## src/rtl/dff_pipe_pkg.sv

```systemverilog
// Shared helpers for the dff_pipe elastic pipeline register.
package dff_pipe_pkg;

  // Bits needed to hold values 0..value-1; used to size the occupancy counter.
  function automatic int clog2(input int value);
    int result;
    int remain;
    result = 0;
    remain = value - 1;
    while (remain > 0) begin
      result = result + 1;
      remain = remain >> 1;
    end
    return result;
  endfunction

endpackage

```

## src/rtl/dff_pipe_stage.sv

```systemverilog
// One pipeline slot: a valid flag plus a payload register, both clock-enabled.
// The payload only captures on a valid arrival so it keeps its last value across bubbles.
module dff_pipe_stage #(
  parameter int WIDTH = 32,
  parameter logic [WIDTH-1:0] RST_VAL = '0
) (
  input  logic             clk,
  input  logic             rstn,
  input  logic             clear,
  input  logic             load,
  input  logic             in_valid,
  input  logic [WIDTH-1:0] in_data,
  output logic             valid,
  output logic [WIDTH-1:0] data
);

  // Valid flag: cleared by reset or flush, otherwise follows upstream whenever the slot loads.
  always_ff @(posedge clk or negedge rstn) begin
    if (!rstn) begin
      valid <= 1'b0;
    end else if (clear) begin
      valid <= 1'b0;
    end else if (load) begin
      valid <= in_valid;
    end
  end

  // Payload: returns to RST_VAL on reset/flush and only captures real entries.
  always_ff @(posedge clk or negedge rstn) begin
    if (!rstn) begin
      data <= RST_VAL;
    end else if (clear) begin
      data <= RST_VAL;
    end else if (load && in_valid) begin
      data <= in_data;
    end
  end

endmodule

```

## src/rtl/dff_pipe.sv

```systemverilog
// Elastic valid/ready pipeline of DEPTH register slots with bubble collapsing,
// a synchronous flush that kills every entry, and a registered occupancy count.
module dff_pipe
  import dff_pipe_pkg::*;
#(
  parameter int WIDTH = 32,
  parameter int DEPTH = 2,
  parameter logic [WIDTH-1:0] RST_VAL = {WIDTH{1'b0}}
) (
  input  logic                          clk,
  input  logic                          rstn,
  input  logic                          flush,
  input  logic                          in_valid,
  output logic                          in_ready,
  input  logic [WIDTH-1:0]              in_data,
  output logic                          out_valid,
  input  logic                          out_ready,
  output logic [WIDTH-1:0]              out_data,
  output logic [clog2(DEPTH+1)-1:0]     count
);

  localparam int CW = clog2(DEPTH + 1);

  logic [DEPTH-1:0] v;
  logic [DEPTH-1:0] rdy;
  logic [WIDTH-1:0] d [DEPTH];
  logic             push;
  logic             pop;

  // Ready ripples from the output back to the input: a slot can load if it is
  // empty or everything downstream of it is about to move.
  always_comb begin
    rdy = '0;
    rdy[DEPTH-1] = !v[DEPTH-1] | out_ready;
    for (int k = DEPTH - 2; k >= 0; k--) begin
      rdy[k] = !v[k] | rdy[k+1];
    end
  end

  generate
    for (genvar k = 0; k < DEPTH; k++) begin : g_stage
      logic             up_valid;
      logic [WIDTH-1:0] up_data;

      if (k == 0) begin : g_head
        assign up_valid = in_valid;
        assign up_data  = in_data;
      end else begin : g_body
        assign up_valid = v[k-1];
        assign up_data  = d[k-1];
      end

      dff_pipe_stage #(
        .WIDTH   (WIDTH),
        .RST_VAL (RST_VAL)
      ) u_stage (
        .clk      (clk),
        .rstn     (rstn),
        .clear    (flush),
        .load     (rdy[k]),
        .in_valid (up_valid),
        .in_data  (up_data),
        .valid    (v[k]),
        .data     (d[k])
      );
    end
  endgenerate

  assign in_ready  = rdy[0] & !flush;
  assign out_valid = v[DEPTH-1] & !flush;
  assign out_data  = d[DEPTH-1];

  assign push = in_valid & in_ready;
  assign pop  = out_valid & out_ready;

  // Occupancy tracks push/pop so it always matches the number of valid slots.
  always_ff @(posedge clk or negedge rstn) begin
    if (!rstn) begin
      count <= '0;
    end else if (flush) begin
      count <= '0;
    end else if (push && !pop) begin
      count <= count + CW'(1);
    end else if (pop && !push) begin
      count <= count - CW'(1);
    end
  end

endmodule

```

## config.mk

```make
export PLATFORM = ihp-sg13g2
export DESIGN_NAME = dff_pipe
export DESIGN_NICKNAME = d
export VERILOG_FILES = /design/src/rtl/dff_pipe_pkg.sv /design/src/rtl/dff_pipe_stage.sv /design/src/rtl/dff_pipe.sv
export SDC_FILE = /design/constraint.sdc
export NUM_CORES = 1
export LEC_CHECK = 0
export BUFFER_PORTS_ARGS = -buffer_cell sg13g2_buf_2
export CORE_ASPECT_RATIO = 2
export CORE_MARGIN = 20
export CORE_UTILIZATION = 45
export CTS_BUF_LIST = sg13g2_buf_4 sg13g2_buf_8 sg13g2_buf_16
export DETAILED_ROUTE_END_ITERATION = 6
export PLACE_DENSITY_LB_ADDON = 0.08
export SLEW_MARGIN = 10
export SYNTH_ARGS = -nofsm -noshare
export SYNTH_HDL_FRONTEND = slang
export SYNTH_SLANG_ARGS = --single-unit
```

## constraint.sdc

```tcl
create_clock -name clk -period 1 [get_ports clk]
set_input_delay 0.1 -clock clk [delete_from_list [all_inputs] [get_ports clk]]
set_output_delay 0.1 -clock clk [all_outputs]
set_load 0.02 [all_outputs]
```

==> impl_metrics.tcl, run 1 <==
set metrics [dict create \
    firstDrtPassIters 4 \
    metal4_length_um 213 \
    mappedNetlistArea_um2 5008 \
    maxCapViolCount 0 \
    start_util_pct 46.86 \
    dp_hpwl_mm 7.646 \
    synth_fp_nets 304 \
    wl_per_cell_um 23.09 \
    irDropWorstVdd_v 0.01995 \
    wl_metal2_mm 5.915 \
    viasPerCell 5.216 \
    numCtsBuffers 17 \
    p_int_mw 6.498 \
    grt.total_usage_pct 6.736 \
    area_growth_pct 46.70 \
    drt_iter0_drc 94 \
    antenna_found_initial 0 \
    dpl-instance-area_um2 5890 \
    violations "fanout limit" \
    max_freq_mhz 1058 \
    yosysSeqAreaShare_pct 66.54 \
    dr_total_vias 2248 \
    p_sw_mw 1.203 \
    hold_violations 0 \
    p_comb_share_pct 6.0 \
    wl_metal3_mm 3.824 \
    yosys-top-cells-count "dfrbpq_1, inv_1, o21ai_1" \
    drv_fanout 1 \
    num_antenna_cells 0 \
    ant_nets 0 \
    worstMarginPinSlew_ns 0.1661 \
    whs_path_depth 3 \
    top_layer_used "Metal4" \
    synth_top_area_share_pct 66.54 \
    r2r_cells 7 \
    worst-path-max-fanout 3 \
    clockRootBuffer "buf_8" \
    cts_buffer_depth 2 \
    min_period_over_period_pct 94.53 \
    ios 73 \
    power_frac_clock_pct 43.8 \
    switching_share_pct 15.62 \
    drt-total-wl_mm 9.953 \
    cts.clk_slew.worst_paths_ns 0.03 \
    core-area_um2 10690 \
    ys_ff_latch 68 \
    tns_ns 0 \
    synth.distinct_cells 20 \
    seqPwrFrac_pct 50.2 \
    critical_path_class "reg -> out" \
    grt_max_degree 17 \
    finalInstanceArea_um2 7347 \
    ys.flop_type "dfrbpq_1" \
    clkLatencyLatePin_ns 0.29 \
    yosys_warnings 1 \
    grt_pass1_wl_mm 15.47 \
    yosysMostFrequentCell "dfrbpq_1" \
    rsz0062_at_grt "true" \
    critPathArrivalTime_ns 0.85 \
    setup_viol 0 \
    gp_congestion 0.5171 \
    grt_pass1_vias 2349 \
    hp-class "in -> reg" \
    die_w_um 114.6 \
    portBuffers 72 \
    required_ns 0.90 \
    yosys.area.top_type "dfrbpq_1" \
    row_count 38 \
    cts-htree-levels 4 \
    status "finished, violations left" \
    p_leak_nw 272.9 \
    drc 0 \
    layout.nets 458 \
    overflow 0 \
    syn_inst 267 \
    fin_skew_ns 0.003016 \
    p_per_area_nw_per_um2 1048 \
    max_slew_margin_pct 93.38 \
    cts_tree "done" \
    critPathLaunchType "flop" \
    min_period_ns 0.9453 \
    avgSynthCellArea_um2 18.76 \
    yosys-top-cells-area "dfrbpq_1, inv_1, a22oi_1" \
    dieArea_um2 21680 \
    slew_violations 0 \
    cts.sinks 68 \
    drive_gt1_share_pct 29.00 \
    end_kind "output pin" \
    die_h_um 189.2 \
    taps 0 \
]
## routing by layer
| layer | up-vias | GRT usage, % |
|---|---|---|
| Metal5 | - | 0 |
| Metal4 | 0 | 0 |
| Metal3 | 24 | 9.328 |
| Metal2 | 992 | 18.48 |
| Metal1 | 1232 | - |
## state kept, by name, summed over array words and instances, names as in the netlist
register               cells
g_stage.u_stage.data      64
g_stage.u_stage.valid      2
count                      2
## path summary, 6_finish.rpt
check / to / slack (ns) / startpoint
worst min register to register: g_stage[1].u_stage.data[23] / 0.28 / g_stage[1].u_stage.data[23]
max in group asynchronous: g_stage[1].u_stage.data[12] / 0.58 / rstn
worst max register to register: g_stage[0].u_stage.data[4] / 0.06 / g_stage[1].u_stage.valid
min in group asynchronous: g_stage[0].u_stage.data[7] / 0.06 / rstn
worst max-delay path: in_ready / 0.05 / g_stage[1].u_stage.valid
worst min-delay path: g_stage[0].u_stage.valid / 0.03 / in_valid
## through the flow
stage	setup slack, ns	hold WS (ns)	power [mW]	utilization [%]	instances
2_1_floorplan	0.1154	0.1970	4.065	-	267
3_3_place_gp	0.07057	0.2715	4.262	55.11	362
3_5_place_dp	0.04850	0.2753	4.269	55.11	362
4_1_cts	0.03323	0.02386	7.738	67.69	424
5_1_grt	-0.01533	0.03689	7.930	68.74	431
6_report	0.05469	0.03201	7.702	68.74	431
## worst max-delay path, stage by stage (launching register included)
cell and delay (ns):
dfrbpq_2 0.19, nand3b_1 0.10, buf_2 0.10, and2_1 0.07, buf_2 0.09
## repair_timing
| action | CTS | global route |
|---|---|---|
| setup buffers | 1 | 7 |
| gates cloned | 0 | 0 |
| endpoints found under the setup margin | 1 | 38 |
| resized for setup | 0 | 16 |
| hold buffers | 32 | 0 |
| endpoints found under the hold margin | 32 | 0 |
| pin swaps | 1 | 11 |
## cell usage in the layout (no fill, tap or decap), types with 2 or more instances in the layout
cell type / synthesis / routed
a21oi_1: 2 / 2
a21oi_2: 2 / 2
a22oi_1: 33 / 33
buf_1: 4 / 15
buf_16: 0 / 16
buf_2: 4 / 88
buf_4: 1 / 5
buf_8: 6 / 11
dfrbpq_1: 68 / 67
dlygate4sd3_1: 0 / 32
inv_1: 67 / 79
nand2_1: 33 / 33
nand3_1: 2 / 2
nor2_1: 2 / 2
nor2b_1: 3 / 3
o21ai_1: 34 / 34
## cell type report
cell class / instances / area [µm²]
Inverter: 67 / 364.7
Sequential cell: 68 / 3333
Multi-Input combinational cell: 117 / 1096
Timing Repair Buffer: 150 / 1738
Clock buffer: 17 / 749.3
Clock inverter: 12 / 65.32
Fill cell: 503 / 3340
## power by group through the flow
stage | logic [mW] | registers [mW] | clock network, mW
2_1_floorplan | 0.153 | 3.91 | 0
3_3_place_gp | 0.368 | 3.89 | 0
3_5_place_dp | 0.373 | 3.90 | 0
4_1_cts | 0.452 | 3.87 | 3.42
5_1_grt | 0.507 | 3.87 | 3.55
6_report | 0.463 | 3.87 | 3.37
## kinds of logic (layout without fill, tap and decap cells)
logic type / after synthesis / after routing / share of synthesized area [%]
AO/OA/AOI/OAI: 71 / 71 / 14.25
multiplexers: 1 / 1 / 0.3624
AND/OR/NAND/NOR: 44 / 44 / 6.850
flip-flops: 68 / 68 / 66.54
buffers and inverters: 82 / 246 / 11.71
XOR/XNOR: 1 / 1 / 0.2899
(Power assumes the default switching activity.)
==> inputs of run 2 (changes only) <==
Settings changed: GPL_ROUTABILITY_DRIVEN from default to 1, TNS_END_PERCENT from default to 1.
Clock period 1 ns to 1.2 ns, I/O delays scaled along.
==> run 2 against run 1 <==
- the flow still finishes with violations (fanout limit)
- clock skew is 0.0071 ns higher
- cell area decreased by 6.5%
- largest cell class unchanged
- worst hold slack got worse by 0.020 ns
- critical path depth unchanged
- combinational power shrank 32%
==> impl_metrics.tcl, run 2 (synthesis gave the netlist of run 1 again) <==
set metrics [dict create \
    cp_cell_sequence "nand3b_1, buf_1, and2_1, buf_2" \
    fin_skew_ns 0.01012 \
    cts_tree "done" \
    gp_congestion 0.5096 \
    cts-htree-levels 4 \
    area_growth_pct 37.21 \
    drt-total-wl_mm 9.912 \
    taps 0 \
    critPathLaunchType "flop" \
    antenna_found_initial 0 \
    grt_pass1_vias 2319 \
    die_h_um 189.2 \
    register_area_um2 3331 \
    placedCellCount 364 \
    wl_per_cell_um 24.06 \
    firstDrtPassIters 4 \
    grt_max_degree 17 \
    p_per_area_nw_per_um2 922.8 \
    drt_iter0_drc 91 \
    start_util_pct 46.86 \
    p_leak_nw 282.6 \
    dp_hpwl_mm 7.692 \
    critical_path_class "reg -> out" \
    min_period_over_period_pct 93.35 \
    fin_cells 412 \
    clkLatencyLatePin_ns 0.29 \
    critPathArrivalTime_ns 1.00 \
    hp-class "in -> reg" \
    drc 0 \
    dr_total_vias 2150 \
    cts_buffer_depth 2 \
    slew_violations 0 \
    fillers 576 \
    violations "fanout limit" \
    clockRootBuffer "buf_8" \
    largest_register_ffs 64 \
    layout.nets 439 \
    top_register "g_stage.u_stage.data" \
    max_stage_delay_ns 0.23 \
    dieArea_um2 21680 \
    status "finished, violations left" \
    viasPerCell 5.218 \
    preCtsSetupSlack_ns 0.08584 \
    min_period_ns 1.120 \
    required_ns 1.08 \
    portBuffers 72 \
    grt.total_usage_pct 6.774 \
    worst-path-max-fanout 6 \
    worst-path-buf-inv 2 \
    ant_nets 0 \
    worstMarginPinSlew_ns 0.2227 \
    end_kind "output pin" \
    multiInputGateArea_um2 1090 \
    cts.clk_slew.worst_paths_ns 0.03 \
    cts.sinks 68 \
    layout_commonest_cell "inv_1" \
    fin_ws_ns 0.07986 \
    numCtsBuffers 17 \
    cp_slowest_cell "dfrbpq_1" \
    ios 73 \
    drive_gt1_share_pct 23.54 \
    core-area_um2 10690 \
    grt_pass1_wl_mm 15.52 \
    max_freq_mhz 892.7 \
    path_delay_family "simple AND/OR/NAND/NOR gates" \
    die_w_um 114.6 \
    setup_viol 0 \
    overflow 0 \
    mostFrequentLayoutCells "inv_1, buf_2, dfrbpq_1" \
    reg_top3 "g_stage.u_stage.data x64, count x2, g_stage.u_stage.valid x2" \
    num_antenna_cells 0 \
    hold_ws_ns 0.01245 \
    row_count 38 \
    irDropWorstVdd_v 0.01003 \
    maxCapViolCount 0 \
    tns_ns 0 \
    max_slew_margin_pct 91.12 \
    drv_fanout 1 \
    hold_violations 0 \
]
## run 2: changes by cell type in the layout (fill, tap and decap cells not counted)
cell / before / now
buf_1: 15 / 37
buf_2: 88 / 74
buf_4: 5 / 2
buf_8: 11 / 2
dfrbpq_1: 67 / 68
dfrbpq_2: 1 / 0
dlygate4sd3_1: 32 / 17
nand2b_1: 0 / 1
nand2b_2: 1 / 0
## run 2: power breakdown
part	internal (mW)	switching (mW)
Sequential	3.19	0.0344
Combinational	0.144	0.171
Clock	2.02	0.783
## run 2: cell type report
| cell class | count | area share, % |
|---|---|---|
| multi-input combinational | 117 | 15.87 |
| clock inverter | 12 | 0.9506 |
| inverter | 67 | 5.308 |
| clock buffer | 17 | 10.91 |
| sequential | 68 | 48.48 |
| timing repair buffer | 131 | 18.48 |
## run 2: worst paths after layout
kind	start	end	slack, ns	cells after the start
hold reg to reg	g_stage[1].u_stage.data[22]	g_stage[1].u_stage.data[22]	0.28	2
max in group asynchronous	rstn	g_stage[0].u_stage.data[31]	0.36	4
min in group asynchronous	rstn	g_stage[1].u_stage.data[9]	0.36	2
hold / removal	in_data[15]	g_stage[0].u_stage.data[15]	0.01	3
setup / recovery	g_stage[1].u_stage.valid	in_ready	0.08	4
setup reg to reg	g_stage[1].u_stage.valid	g_stage[0].u_stage.data[21]	0.08	5
## run 2: routing by layer
metal / GRT usage (%) / wire length [µm] / vias to the layer above
Metal2: 18.41 / 6014 / 937
Metal3: 9.517 / 3813 / 14
Metal4: 0 / 84 / 0
Metal1: - / - / 1199
Metal5: 0 / 0 / -
## run 2: worst min-delay path, delay by kind of cell
| kind | cells | cell delay (ns) |
|---|---|---|
| buf+inv | 2 | 0.09 |
| compound gates | 1 | 0.06 |
## run 2: through the flow
step	instance area [µm²]	utilization, %	total power [mW]
detailed placement	5764	53.94	3.533
global placement	5764	53.94	3.527
finish	6871	64.30	6.341
floorplan	5008	-	3.388
CTS	6808	63.70	6.386
global route	6871	64.30	6.521
## run 2: what timing repair did
action                     4_1_cts  5_1_grt
hold buffers                    14        3
gates resized for setup          0        1
setup buffers                    0        2
setup endpoints to repair        0       17
hold endpoints to repair        14        3
==> inputs of run 3 (changes only) <==
Clock period 1.2 ns to 1 ns, I/O delays scaled along.
==> run 3 against run 2 <==
- the flow still finishes with violations (fanout limit)
- cell area rose by 6.6%
- setup slack got worse by 0.019 ns
- power rose by 21%
- largest cell class unchanged
- via count rose by 3.2%
- critical endpoint is now g_stage[1].u_stage.data[26]
- routed wire length fell by 0.28%
- highest routed layer unchanged
- worst hold slack improved by 0.018 ns
==> impl_metrics.tcl, run 3 (synthesis gave the netlist of run 1 again) <==
set metrics [dict create \
    rr_startpoint "g_stage[0].u_stage.valid" \
    row_count 38 \
    hold_ws_ns 0.03007 \
    taps 0 \
    viasPerCell 5.182 \
    ios 73 \
    drv_fanout 1 \
    multiInputGateArea_um2 1096 \
    slew_violations 0 \
    area_growth_pct 46.30 \
    top_usage_layer "Metal2" \
    top_register "g_stage.u_stage.data" \
    grt_pass1_wl_mm 15.47 \
    cp_cell_sequence "buf_2, nand3_1, buf_2, buf_2, o21ai_1" \
    grtUsagemetal2_pct 18.48 \
    fin_skew_ns 0.004127 \
    reg_top3 "g_stage.u_stage.data x64, count x2, g_stage.u_stage.valid x2" \
    hold_violations 0 \
    dp_hpwl_mm 7.646 \
    max_slew_margin_pct 93.40 \
    firstDrtPassIters 4 \
    layout.nets 455 \
    min_period_ns 0.9394 \
    antenna_found_initial 0 \
    grt_pass1_vias 2349 \
    min_from "in_valid" \
    power_mw 7.695 \
    drc 0 \
    clockRootBuffer "buf_8" \
    hp-class "in -> reg" \
    holdPathEnd "g_stage[0].u_stage.valid" \
    power_frac_clock_pct 43.8 \
    core-area_um2 10690 \
    start_util_pct 46.86 \
    clkLatencyLatePin_ns 0.29 \
    p_leak_nw 275.1 \
    p_per_area_nw_per_um2 1050 \
    p_comb_share_pct 6.0 \
    grt.total_usage_pct 6.736 \
    overflow 0 \
    critical_path_class "reg -> reg" \
    fillers 498 \
    setup_viol 0 \
    dr_total_vias 2218 \
    min_period_over_period_pct 93.94 \
    required_ns 1.15 \
    cts_tree "done" \
    p_sw_mw 1.198 \
    num_antenna_cells 0 \
    path_common_cell "buf_2" \
    mostFrequentLayoutCells "buf_2, inv_1, dfrbpq_1" \
    drt-total-wl_mm 9.884 \
    die_h_um 189.2 \
    maxCapViolCount 0 \
    largest_register_ffs 64 \
    cts-htree-levels 4 \
    worstMarginPinSlew_ns 0.1656 \
    seqPwrFrac_pct 50.2 \
    p_int_mw 6.497 \
    critPathArrivalTime_ns 1.09 \
    r2r_end "g_stage[1].u_stage.data[26]" \
    drive_gt1_share_pct 29.44 \
    dieArea_um2 21680 \
    cts.sinks 68 \
    critPathLaunchType "flop" \
    whs_path_depth 3 \
    switching_share_pct 15.57 \
    wl_per_cell_um 23.09 \
    reg2reg_setup_slack_ns 0.06 \
    worst-path-max-fanout 8 \
    status "finished, violations left" \
    violations "fanout limit" \
    irDropWorstVdd_v 0.01986 \
    ant_nets 0 \
    portBuffers 72 \
    cts_buffer_depth 2 \
    max_freq_mhz 1064 \
    grt_use_metal3_pct 9.328 \
    r2r_cells 5 \
    grt_max_degree 17 \
    grt_use_metal4_pct 0 \
    cts.clk_slew.worst_paths_ns 0.03 \
    drt_iter0_drc 90 \
    cp_slowest_cell "dfrbpq_1" \
    end_kind "flop" \
    numCtsBuffers 17 \
    max_stage_delay_ns 0.18 \
    register_area_um2 3333 \
    die_w_um 114.6 \
    rsz0062_at_grt "true" \
    gp_congestion 0.5171 \
    layout_commonest_cell "buf_2" \
]
run 3: cell count changes in the layout (fill, tap and decap cells not counted), sizes merged:
cell / delta
dlygate4sd3: +15
buf: +1
run 3: power by group through the flow:
stage | Sequential (mW) | Clock [mW] | Combinational [mW]
2_1_floorplan | 3.91 | 0 | 0.153
6_report | 3.87 | 3.37 | 0.461
4_1_cts | 3.87 | 3.42 | 0.452
3_3_place_gp | 3.89 | 0 | 0.368
5_1_grt | 3.87 | 3.55 | 0.504
3_5_place_dp | 3.90 | 0 | 0.373
run 3: metrics by stage:
step	setup WS (ns)	instance area, µm²	util [%]	cells	TNS, ns
after floorplan	0.1154	5008	-	267	0
after global placement	0.07057	5890	55.11	362	0
after detailed placement	0.04850	5890	55.11	362	0
after CTS	0.03323	7234	67.69	424	0
after global routing	-0.01533	7327	68.56	428	-0.03227
final	0.06058	7327	68.56	428	0
run 3: how the worst max path moves through the flow:
stage	from	slack (ns)	cells past startpoint	endpoint
2_1_floorplan	g_stage[0].u_stage.valid	0.12	5	g_stage[0].u_stage.data[0]
3_3_place_gp	g_stage[0].u_stage.valid	0.07	5	g_stage[1].u_stage.data[18]
3_5_place_dp	g_stage[0].u_stage.valid	0.05	5	g_stage[1].u_stage.data[26]
4_1_cts	g_stage[1].u_stage.valid	0.03	7	g_stage[0].u_stage.data[20]
5_1_grt	g_stage[1].u_stage.valid	-0.02	4	in_ready
6_report	g_stage[0].u_stage.valid	0.06	5	g_stage[1].u_stage.data[26]
run 3: metal layers:
layer,wire length [µm],up-vias
Metal2,5932,968
Metal1,-,1226
Metal3,3789,24
Metal5,0,-
Metal4,162,0
run 3: layout make-up:
cell class,count,area share (%)
clock buffer,17,10.23
clock inverter,12,0.8915
inverter,67,4.978
multi-input combinational,117,14.96
sequential,68,45.49
timing repair buffer,147,23.45
run 3: what timing repair did:
action / in CTS / in global routing
gates resized for setup: 0 / 17
hold endpoints to repair: 32 / 0
setup buffers: 1 / 4
hold buffers: 32 / 0
pin swaps: 1 / 12
setup endpoints to repair: 1 / 38
run 3: critical path, delay by kind of cell, from the launching register on:
kind | cells | cell delay, ns
compound gates | 1 | 0.11
buf+inv | 3 | 0.37
flops | 1 | 0.18
simple gates | 1 | 0.16
